### src/rtl/spi_byte_shifter_if.sv
// rtl/spi_byte_shifter_if.sv - word handshake, analyser strobes and serial lines of spi_byte_shifter
interface spi_byte_shifter_if #(
    parameter int DATA_WIDTH = 8
);
    logic                  i_tx_valid;
    logic                  o_tx_ready;
    logic [DATA_WIDTH-1:0] i_tx_data;
    logic                  o_work_en;
    logic                  i_up_edge;
    logic                  i_down_edge;
    logic                  i_work_end;
    logic                  i_miso;
    logic                  o_mosi;
    logic [DATA_WIDTH-1:0] o_rx_data;
    logic                  o_rx_valid;
    logic                  o_err;
    logic                  o_busy;

    modport master (
        output i_tx_valid, i_tx_data, i_up_edge, i_down_edge, i_work_end, i_miso,
        input  o_tx_ready, o_work_en, o_mosi, o_rx_data, o_rx_valid, o_err, o_busy
    );

    modport slave (
        input  i_tx_valid, i_tx_data, i_up_edge, i_down_edge, i_work_end, i_miso,
        output o_tx_ready, o_work_en, o_mosi, o_rx_data, o_rx_valid, o_err, o_busy
    );
endinterface

### src/rtl/spi_byte_shifter.sv
// rtl/spi_byte_shifter.sv - SPI word shifter driven by analyser strobes; SPI_LSB_FIRST_EN selects LSB-first order
module spi_byte_shifter #(
    parameter logic CPOL       = 1'b0,
    parameter logic CPHA       = 1'b0,
    parameter int   DATA_WIDTH = 8,
    parameter int   CNT_WIDTH  = 4
) (
    input  logic              clk,
    input  logic              rst_n,
    spi_byte_shifter_if.slave bus
);
    localparam logic [CNT_WIDTH-1:0] BIT_LAST = CNT_WIDTH'(DATA_WIDTH);

    typedef enum logic [2:0] {
        S_IDLE,
        S_LOAD,
        S_SHIFT,
        S_DONE,
        S_ABORT
    } state_t;

    state_t                state;
    logic [DATA_WIDTH-1:0] tx_sr;
    logic [DATA_WIDTH-1:0] rx_sr;
    logic [CNT_WIDTH-1:0]  bit_cnt;

    logic                  lead_edge;
    logic                  trail_edge;
    logic                  sample_edge;
    logic                  shift_edge;
    logic                  cnt_full;
    logic                  tx_out_bit;
    logic [DATA_WIDTH-1:0] tx_sr_shifted;
    logic [DATA_WIDTH-1:0] rx_sr_shifted;

    assign lead_edge   = CPOL ? bus.i_down_edge : bus.i_up_edge;
    assign trail_edge  = CPOL ? bus.i_up_edge   : bus.i_down_edge;
    assign sample_edge = CPHA ? trail_edge : lead_edge;
    assign shift_edge  = CPHA ? lead_edge  : trail_edge;
    assign cnt_full    = (bit_cnt == BIT_LAST);

`ifdef SPI_LSB_FIRST_EN
    assign tx_out_bit    = tx_sr[0];
    assign tx_sr_shifted = {1'b0, tx_sr[DATA_WIDTH-1:1]};
    assign rx_sr_shifted = {bus.i_miso, rx_sr[DATA_WIDTH-1:1]};
`else
    assign tx_out_bit    = tx_sr[DATA_WIDTH-1];
    assign tx_sr_shifted = {tx_sr[DATA_WIDTH-2:0], 1'b0};
    assign rx_sr_shifted = {rx_sr[DATA_WIDTH-2:0], bus.i_miso};
`endif

    // Outputs are registered, so each transition also sets the outputs of the state it enters.
    always_ff @(posedge clk or negedge rst_n) begin
        if (!rst_n) begin
            state          <= S_IDLE;
            tx_sr          <= '0;
            rx_sr          <= '0;
            bit_cnt        <= '0;
            bus.o_mosi     <= 1'b0;
            bus.o_rx_data  <= '0;
            bus.o_rx_valid <= 1'b0;
            bus.o_err      <= 1'b0;
            bus.o_work_en  <= 1'b0;
            bus.o_busy     <= 1'b0;
            bus.o_tx_ready <= 1'b1;
        end else begin
            bus.o_rx_valid <= 1'b0;
            bus.o_err      <= 1'b0;
            case (state)
                S_IDLE: begin
                    if (bus.i_tx_valid) begin
                        tx_sr          <= bus.i_tx_data;
                        state          <= S_LOAD;
                        bus.o_tx_ready <= 1'b0;
                        bus.o_busy     <= 1'b1;
                    end
                end
                S_LOAD: begin
                    bit_cnt <= '0;
                    rx_sr   <= '0;
                    // With CPHA=0 the first bit must be on the line before the first sample strobe.
                    if (!CPHA) begin
                        bus.o_mosi <= tx_out_bit;
                        tx_sr      <= tx_sr_shifted;
                    end
                    bus.o_work_en <= 1'b1;
                    state         <= S_SHIFT;
                end
                S_SHIFT: begin
                    if (cnt_full) begin
                        bus.o_rx_data  <= rx_sr;
                        bus.o_rx_valid <= 1'b1;
                        bus.o_work_en  <= 1'b0;
                        state          <= S_DONE;
                    end else if (bus.i_work_end) begin
                        bus.o_err     <= 1'b1;
                        bus.o_mosi    <= 1'b0;
                        bus.o_work_en <= 1'b0;
                        state         <= S_ABORT;
                    end else begin
                        if (sample_edge) begin
                            rx_sr   <= rx_sr_shifted;
                            bit_cnt <= bit_cnt + 1'b1;
                        end
                        if (shift_edge) begin
                            bus.o_mosi <= tx_out_bit;
                            tx_sr      <= tx_sr_shifted;
                        end
                    end
                end
                S_DONE, S_ABORT: begin
                    bus.o_tx_ready <= 1'b1;
                    bus.o_busy     <= 1'b0;
                    state          <= S_IDLE;
                end
                default: begin
                    bus.o_work_en  <= 1'b0;
                    bus.o_tx_ready <= 1'b1;
                    bus.o_busy     <= 1'b0;
                    state          <= S_IDLE;
                end
            endcase
        end
    end
endmodule

### src/flat_wrapper.sv
// flat-port wrapper written by rule: the top's interface ports become plain ports
module spi_byte_shifter_flat 
#(
    parameter logic CPOL       = 1'b0,
    parameter logic CPHA       = 1'b0,
    parameter int   DATA_WIDTH = 8,
    parameter int   CNT_WIDTH  = 4
)
  (clk, rst_n, bus_i_tx_valid, bus_i_tx_data, bus_i_up_edge, bus_i_down_edge, bus_i_work_end, bus_i_miso, bus_o_tx_ready, bus_o_work_en, bus_o_mosi, bus_o_rx_data, bus_o_rx_valid, bus_o_err, bus_o_busy);
  spi_byte_shifter_if #(.DATA_WIDTH(DATA_WIDTH)) bus_i ();
  input  logic clk;
  input  logic rst_n;
  input wire logic [$bits(bus_i.i_tx_valid)-1:0] bus_i_tx_valid;
  input wire logic [$bits(bus_i.i_tx_data)-1:0] bus_i_tx_data;
  input wire logic [$bits(bus_i.i_up_edge)-1:0] bus_i_up_edge;
  input wire logic [$bits(bus_i.i_down_edge)-1:0] bus_i_down_edge;
  input wire logic [$bits(bus_i.i_work_end)-1:0] bus_i_work_end;
  input wire logic [$bits(bus_i.i_miso)-1:0] bus_i_miso;
  output wire logic [$bits(bus_i.o_tx_ready)-1:0] bus_o_tx_ready;
  output wire logic [$bits(bus_i.o_work_en)-1:0] bus_o_work_en;
  output wire logic [$bits(bus_i.o_mosi)-1:0] bus_o_mosi;
  output wire logic [$bits(bus_i.o_rx_data)-1:0] bus_o_rx_data;
  output wire logic [$bits(bus_i.o_rx_valid)-1:0] bus_o_rx_valid;
  output wire logic [$bits(bus_i.o_err)-1:0] bus_o_err;
  output wire logic [$bits(bus_i.o_busy)-1:0] bus_o_busy;
  assign bus_i.i_tx_valid = bus_i_tx_valid;
  assign bus_i.i_tx_data = bus_i_tx_data;
  assign bus_i.i_up_edge = bus_i_up_edge;
  assign bus_i.i_down_edge = bus_i_down_edge;
  assign bus_i.i_work_end = bus_i_work_end;
  assign bus_i.i_miso = bus_i_miso;
  assign bus_o_tx_ready = bus_i.o_tx_ready;
  assign bus_o_work_en = bus_i.o_work_en;
  assign bus_o_mosi = bus_i.o_mosi;
  assign bus_o_rx_data = bus_i.o_rx_data;
  assign bus_o_rx_valid = bus_i.o_rx_valid;
  assign bus_o_err = bus_i.o_err;
  assign bus_o_busy = bus_i.o_busy;
  spi_byte_shifter #(.CPOL(CPOL), .CPHA(CPHA), .DATA_WIDTH(DATA_WIDTH), .CNT_WIDTH(CNT_WIDTH)) u_core (.clk(clk), .rst_n(rst_n), .bus(bus_i));
endmodule
### config.mk
export PLATFORM = ihp-sg13g2
export DESIGN_NAME = spi_byte_shifter_flat
export DESIGN_NICKNAME = d
export VERILOG_FILES = /design/src/rtl/spi_byte_shifter_if.sv /design/src/rtl/spi_byte_shifter.sv /design/src/flat_wrapper.sv
export SDC_FILE = /design/constraint.sdc
export NUM_CORES = 1
export LEC_CHECK = 0
export ABC_AREA = 0
export BUFFER_PORTS_ARGS = -buffer_cell sg13g2_buf_1
export CORE_UTILIZATION = 25
export CTS_BUF_LIST = sg13g2_buf_8
export CTS_CLUSTER_SIZE = 6
export DETAILED_ROUTE_END_ITERATION = 8
export HOLD_SLACK_MARGIN = 0.15
export PLACE_DENSITY = 0.43
export SLEW_MARGIN = 20
export SYNTH_ARGS = -nofsm -noshare
export SYNTH_HDL_FRONTEND = slang
export SYNTH_SLANG_ARGS = --single-unit
### constraint.sdc
create_clock -name clk -period 1.4 [get_ports clk]
set_input_delay 0.28 -clock clk [delete_from_list [all_inputs] [get_ports clk]]
set_output_delay 0.28 -clock clk [all_outputs]
set_load 0.01 [all_outputs]
==> summary.md, run 1 <==
| Metric | Value |
|---|---|
| Critical path launch point type | `flip-flop` |
| Largest family of logic cells by synthesized area | `multiplexers` |
| Hold_sp | `bus_i_miso` |
| Max Clk Rate | `838.2 MHz` |
| 1st-pass router iterations | `5` |
| Post-CTS Setup Bufs | `0` |
| Layout Skew | `0.002490 ns` |
| RSZ-0062 raised after global routing | `no` |
| Yosys top cell area share | `0.5829` |
| Clock network power share | `0.232` |
| Cts hold-fix bufs | `0` |
| Total GRT Usage | `0.03465` |
| Crit path arrival time | `around 1.3 ns` |
| Post-CTS sizing | `0` |
| Leading area contributor after synthesis | `dfrbpq_1` |
| Worst-margin pin slew | `between 0.2 and 0.25 ns` |
| Antenna-violating nets left | `0` |
| Net switching fraction of the power | `0.2120` |
| Net Sw Power | `0.0007014 W` |
| Core area | `approximately 0.012 mm^2` |
| Synthesized flop and latch total | `37` |
| Antenna Cells | `0` |
| Overflow after GRT | `0` |
| CP required | `1.45 ns` |
| Max FO, Critical Path | `8` |
| IO Count | `29` |
| Placement Setup Slack | `0.1949 ns` |
| Initial DRC Count | `51` |
| H-tree levels | `3` |
| Dpl cells | `between 150 and 200` |
| Outcome | `complete, no violations` |
| Sequential Power Share | `0.561` |
| Layout Nets | `~220` |
| Register area share after synthesis | `0.5829` |
| Max-fanout violation count | `0` |
| Routed length per instance | `24.04 um` |
| Min Hold Slack | `~0.28 ns` |
| DR vias/cell | `5.712` |
| Clk root buf | `buf_8` |
| N_taps | `0` |
| Die area | `around 0.021 mm^2` |
| Row cnt | `29` |
| Clock Latency Late Sink | `~0.17 ns` |
| Die width | `146.5 um` |
| Post-Syn Area per Cell | `19.94 um^2` |
| Fraction of layout cells with a size suffix above 1 | `0.1122` |
| Crit Path Class | `flip-flop to flip-flop` |
| WL final | `4928 um` |
| Simple-Gate Fraction of Synth Area | `0.1284` |
| Reg2reg setup slack | `between 0.2 and 0.25 ns` |
| Max-slew violations | `0` |
| Post-route setup TNS | `0 ns` |
| VDD IR max | `6.519 mV` |
| Hold-critical path depth | `3` |
| Leak Pwr | `550.2 nW` |
| Dominant synthesized flop cell | `dfrbpq_1` |
| Worst r2r dst | `u_core.bus.o_rx_data[4]$_DFFE_PN0P_` |
| Hold EP | `u_core.rx_sr[0]$_DFFE_PN0P_` |
| Syn Std Cell Area | `between 0.003 and 0.004 mm^2` |
| Multi-input logic area | `0.001145 mm^2` |
| Layout area overhead | `15.58%` |
| Int Power | `0.002606 W` |
| Fill count | `822` |
| Combinational Power Share | `0.207` |
| Die Height | `between 100 and 150 um` |
| Number of max-cap violations | `0` |
| Final Cycle Share | `0.8522` |
| Rel. slew slack | `0.9179` |
| Post-synthesis xor/xnor area fraction | `0` |
| Worst r2r path cells | `5` |
| Post-Synthesis Cells | `between 150 and 200` |
| Clk slew on worst S/H paths | `approximately 0.03 ns` |
| Setup crit end kind | `flip-flop` |
| Syn nets | `171` |
| Register Area | `between 0.0015 and 0.002 mm^2` |
| Pwr per Cell Area | `920.3 mW/mm^2` |
| Non-Filler Instances | `205` |
| Final hold vios | `0` |
| CTS Buf Count | `9` |
| Routability Congestion | `0.4887` |
| Count of unique library cells instantiated by Yosys | `27` |
| Final worst slack | `0.2069 ns` |
| CTS tree | `done` |
| Vias in the first global route | `1,304` |
| # port buffers | `28` |
| Final min period | `~1.2 ns` |
| Top area cells in the synthesized netlist | `dfrbpq_1 (58%), mux2_1 (14%), o21ai_1 (4.7%)` |
| Syn. warnings | `1` |
| Initial antenna violation count | `0` |
| Final setup vio count | `0` |
| DRC violations left | `0` |
| Final HPWL DP | `3751 um` |
| Clock buffer depth | `2` |
| Vias | `1,171` |
| Worst hold-check path type | `primary input to flip-flop` |
| Pin count of the biggest net entering global routing | `9` |
| Initial Util | `0.2559` |
| First-pass GRT wire length | `about 8000 um` |
| Mux cell area share after synthesis | `0.1400` |
| Worst r2r src | `u_core.state[0]$_DFFE_PN0P_` |
| Post-synthesis compound-gate area fraction | `0.09974` |
| Clk sinks | `37` |
stage by stage:
stage | power [W] | area (um^2) | utilization
after floorplan | 0.002392 | 3110 | -
after global placement | 0.002576 | 3366 | 0.2769
after detailed placement | 0.002575 | 3366 | 0.2769
after CTS | 0.003351 | 3594 | 0.2957
after global routing | 0.003489 | 3594 | 0.2957
final | 0.003308 | 3594 | 0.2957
cells in the mapped netlist, types with 3 or more instances:
cell type  instances
dfrbpq_1          37
mux2_1            24
o21ai_1           16
inv_1             14
nand2_1           14
a21oi_1           10
nor2_1             9
a21o_1             3
buf_4              3
nor2_2             3
per-layer routing:
layer | part of all wire | GRT usage | wire (um)
Metal2 | 0.50 | 0.07919 | 2468
Metal5 | 0 | 0 | 0
Metal3 | 0.49 | 0.06124 | 2400
Metal4 | 0.012 | 0 | 59
area by class of cell:
type | instances | share of cell area
clock inverter | 3 | 0.004543
clock buffer | 9 | 0.05906
sequential | 37 | 0.5043
timing repair buffer | 42 | 0.09238
multi-input combinational | 100 | 0.3185
inverter | 14 | 0.02120
cells by family after synthesis:
logic type             after synthesis
and+or+nand+nor                     44
AOI/OAI and AO/OA                   32
DFF                                 37
buffers and inverters               19
muxes                               24
registers in the layout, summed over array words and instances (netlist names), 3 cells and up:
signal / cells
u_core.bus.o_rx_data: 8
u_core.state: 3
u_core.bit_cnt: 4
u_core.rx_sr: 8
u_core.tx_sr: 8
power groups by stage:
| stage | registers, W | clock network (W) | logic, W |
|---|---|---|---|
| floorplan | 0.00185 | 0 | 0.000541 |
| global placement | 0.00188 | 0 | 0.000698 |
| detailed placement | 0.00187 | 0 | 0.000705 |
| CTS | 0.00186 | 0.000789 | 0.000700 |
| global route | 0.00188 | 0.000837 | 0.000768 |
| finish | 0.00186 | 0.000768 | 0.000683 |
placed cells by master, fill, tap and decap left out, drive strengths merged, types with 2 or more instances in the layout:
cell,count
nand2b,3
nor2b,3
o21ai,16
nand3,2
nand2,15
a21o,3
mux2,24
nor2,12
a21oi,11
dfrbpq,37
and2,3
a22oi,2
nand3b,2
inv,17
buf,51
critical path, cell delays in order, from the launching register on:
cell and delay [ns]:
dfrbpq_1 0.22, nand2b_2 0.15, or2_2 0.19, nor2_2 0.09, buf_1 0.22, mux2_1 0.20
how the worst max path moves through the flow:
stage	cells past startpoint	start	end	slack, ns
4_1_cts	5	u_core.state[0]$_DFFE_PN0P_	u_core.bus.o_rx_data[4]$_DFFE_PN0P_	0.20
2_1_floorplan	5	u_core.state[0]$_DFFE_PN0P_	u_core.tx_sr[3]$_DFFE_PN0P_	0.42
3_3_place_gp	5	u_core.state[0]$_DFFE_PN0P_	u_core.bus.o_rx_data[0]$_DFFE_PN0P_	0.19
5_1_grt	5	u_core.state[0]$_DFFE_PN0P_	u_core.bus.o_rx_data[1]$_DFFE_PN0P_	0.13
3_5_place_dp	5	u_core.state[0]$_DFFE_PN0P_	u_core.bus.o_rx_data[4]$_DFFE_PN0P_	0.19
6_report	5	u_core.state[0]$_DFFE_PN0P_	u_core.bus.o_rx_data[4]$_DFFE_PN0P_	0.21
Power figures use the tool's default switching activity.
==> run 2: changes to the inputs <==
Settings changed: ABC_AREA 0 to unset.
Clock period 1.4 ns to 1.5 ns, I/O delays scaled along.
==> run 2 against run 1 <==
- combinational power shrank 10%
- cell area is 0.71% lower
- via count down 2.6%
- count of clock-buffer cells in the layout unchanged
- hold slack improved by 0.011 ns
- core utilization down 0.21 points
- critical endpoint is now u_core.bus.o_rx_data[2]$_DFFE_PN0P_
==> summary.md, run 2 (synthesis gave the netlist of run 1 again) <==
| Metric | Value |
|---|---|
| Pwr per Cell Area | `855.7 mW/mm^2 (was 920.3 mW/mm^2)` |
| Layout area overhead | `14.76% (was 15.58%)` |
| Max-slew violations | `0 (unchanged)` |
| Post-CTS sizing | `0 (unchanged)` |
| Core area | `0.01215 mm^2 (unchanged)` |
| Routability Congestion | `0.4880 (was 0.4887)` |
| Fin util | `0.2936 (was 0.2957)` |
| Vias in the first global route | `1,301 (was 1,304)` |
| CTS tree | `done (unchanged)` |
| Final min period | `1.183 ns (was 1.193 ns)` |
| Overflow after GRT | `0 (unchanged)` |
| First-pass GRT wire length | `8092 um (was 7992 um)` |
| DRC violations left | `0 (unchanged)` |
| Leading cell type in the layout, fill and taps excluded | `buf_1 (unchanged)` |
| Worst hold-check path type | `flip-flop to flip-flop (was primary input to flip-flop)` |
| Antenna-violating nets left | `0 (unchanged)` |
| Routed length per instance | `24.13 um (was 24.04 um)` |
| Metal4 WL | `4 um (was 59 um)` |
| Cts hold-fix bufs | `0 (unchanged)` |
| Clock Latency Late Sink | `0.17 ns (about the same)` |
| RSZ-0062 raised after global routing | `no (unchanged)` |
| CTS Buf Count | `9 (unchanged)` |
| Outcome | `complete, no violations (unchanged)` |
| Layout Nets | `219 (unchanged)` |
| Final hold vios | `0 (unchanged)` |
| Post-route setup TNS | `0 ns (unchanged)` |
| Pin count of the biggest net entering global routing | `9 (unchanged)` |
| Crit Path Class | `flip-flop to flip-flop (unchanged)` |
| Initial Util | `0.2559 (unchanged)` |
| Initial antenna violation count | `0 (unchanged)` |
| N_taps | `0 (unchanged)` |
| WL final | `4947 um (was 4928 um)` |
| Clk root buf | `buf_8 (unchanged)` |
| CP required | `1.55 ns (was 1.45 ns)` |
| Final worst slack | `0.3174 ns (was 0.2069 ns)` |
| 1st-pass router iterations | `3 (was 5)` |
| Worst-margin pin slew | `0.2468 ns (was 0.2058 ns)` |
| Max FO, Critical Path | `8 (unchanged)` |
| Final Cycle Share | `0.7884 (was 0.8522)` |
| H-tree levels | `3 (unchanged)` |
| Die area | `0.02147 mm^2 (unchanged)` |
| Fraction of layout cells with a size suffix above 1 | `0.09756 (was 0.1122)` |
| Initial DRC Count | `46 (was 51)` |
| Vias | `1,140 (was 1,171)` |
| # port buffers | `28 (unchanged)` |
| Clock buffer depth | `2 (unchanged)` |
| Clk slew on worst S/H paths | `0.03 ns (about the same)` |
| Wl on Metal2 | `2539 um (was 2468 um)` |
| Number of max-cap violations | `0 (unchanged)` |
| Setup crit end kind | `flip-flop (unchanged)` |
| IO Count | `29 (unchanged)` |
| Max Clk Rate | `845.6 MHz (was 838.2 MHz)` |
| Commonest cells after routing, fill and taps aside | `buf_1 (41), dfrbpq_1 (37), mux2_1 (24), inv_1 (17), o21ai_1 (16) (was buf_1 (38), dfrbpq_1 (37), mux2_1 (24), inv_1 (17), o21ai_1 (16))` |
| DR vias/cell | `5.561 (was 5.712)` |
| Final setup vio count | `0 (unchanged)` |
| Routed wl Metal3 | `2403 um (was 2400 um)` |
| Die Height | `146.5 um (unchanged)` |
| Largest registers | `u_core.bus.o_rx_data: 8 flops, u_core.rx_sr: 8 flops, u_core.tx_sr: 8 flops (unchanged)` |
| Final HPWL DP | `3800 um (was 3751 um)` |
| Placement Setup Slack | `0.2945 ns (was 0.1949 ns)` |
| Total GRT Usage | `0.03492 (was 0.03465)` |
| Layout Skew | `0.002933 ns (was 0.002490 ns)` |
| Post-CTS Setup Bufs | `0 (unchanged)` |
| Antenna Cells | `0 (unchanged)` |
| Row cnt | `29 (unchanged)` |
| Critical path launch point type | `flip-flop (unchanged)` |
| Leak Pwr | `550.4 nW (was 550.2 nW)` |
| VDD IR max | `11.21 mV (was 6.519 mV)` |
| Clk sinks | `37 (unchanged)` |
| Crit path arrival time | `1.23 ns (was 1.25 ns)` |
| Die width | `146.5 um (unchanged)` |
| Rel. slew slack | `0.9016 (was 0.9179)` |
| Max-fanout violation count | `0 (unchanged)` |
run 2: final timing paths:
kind | start | endpoint | slack (ns) | cells after the start
max in group asynchronous | rst_n | u_core.bus.o_rx_valid$_DFF_PN0_ | 0.79 | 2
worst max-delay path | u_core.state[0]$_DFFE_PN0P_ | u_core.bus.o_rx_data[2]$_DFFE_PN0P_ | 0.32 | 5
worst min register to register | u_core.rx_sr[7]$_DFFE_PN0P_ | u_core.rx_sr[7]$_DFFE_PN0P_ | 0.29 | 2
worst max register to register | u_core.state[0]$_DFFE_PN0P_ | u_core.bus.o_rx_data[2]$_DFFE_PN0P_ | 0.32 | 5
worst min-delay path | u_core.rx_sr[7]$_DFFE_PN0P_ | u_core.rx_sr[7]$_DFFE_PN0P_ | 0.29 | 2
min in group asynchronous | rst_n | u_core.tx_sr[0]$_DFFE_PN0P_ | 0.43 | 1
run 2: report_power, final:
part | switching, W | internal, W
clock | 0.000260 | 0.000445
sequential | 0.0000984 | 0.00164
combinational | 0.000289 | 0.000324
total | 0.000647 | 0.00241
run 2: routing by layer:
metal | vias to the layer above | share of wire | track usage
Metal1 | 655 | - | -
Metal2 | 483 | 0.51 | 0.08220
Metal3 | 2 | 0.49 | 0.05994
Metal4 | 0 | 0.00081 | 0
Metal5 | - | 0 | 0
run 2: worst max-delay path, stage by stage (launching register included):
cell      delay [ns]
dfrbpq_1        0.22
nand2b_2        0.15
or2_2           0.19
nor2_2          0.08
buf_1           0.21
mux2_1          0.20
run 2: layout make-up:
type / count / area (um^2)
clock buffers: 9 / 212.3
clock inverters: 3 / 16.33
fillers: 823 / 8586
inverters: 14 / 76.20
multi-input cells: 100 / 1145
flip-flops and latches: 37 / 1813
repair buffers: 42 / 306.6
run 2: through the flow:
stage,hold slack (ns),power (W),cells,area [um^2]
after detailed placement,0.2843,0.002380,193,3340
final,0.2893,0.003054,205,3569
after CTS,0.2919,0.003099,205,3569
after floorplan,0.2626,0.002232,156,3110
after global placement,0.2785,0.002379,193,3340
after global routing,0.3030,0.003237,205,3569
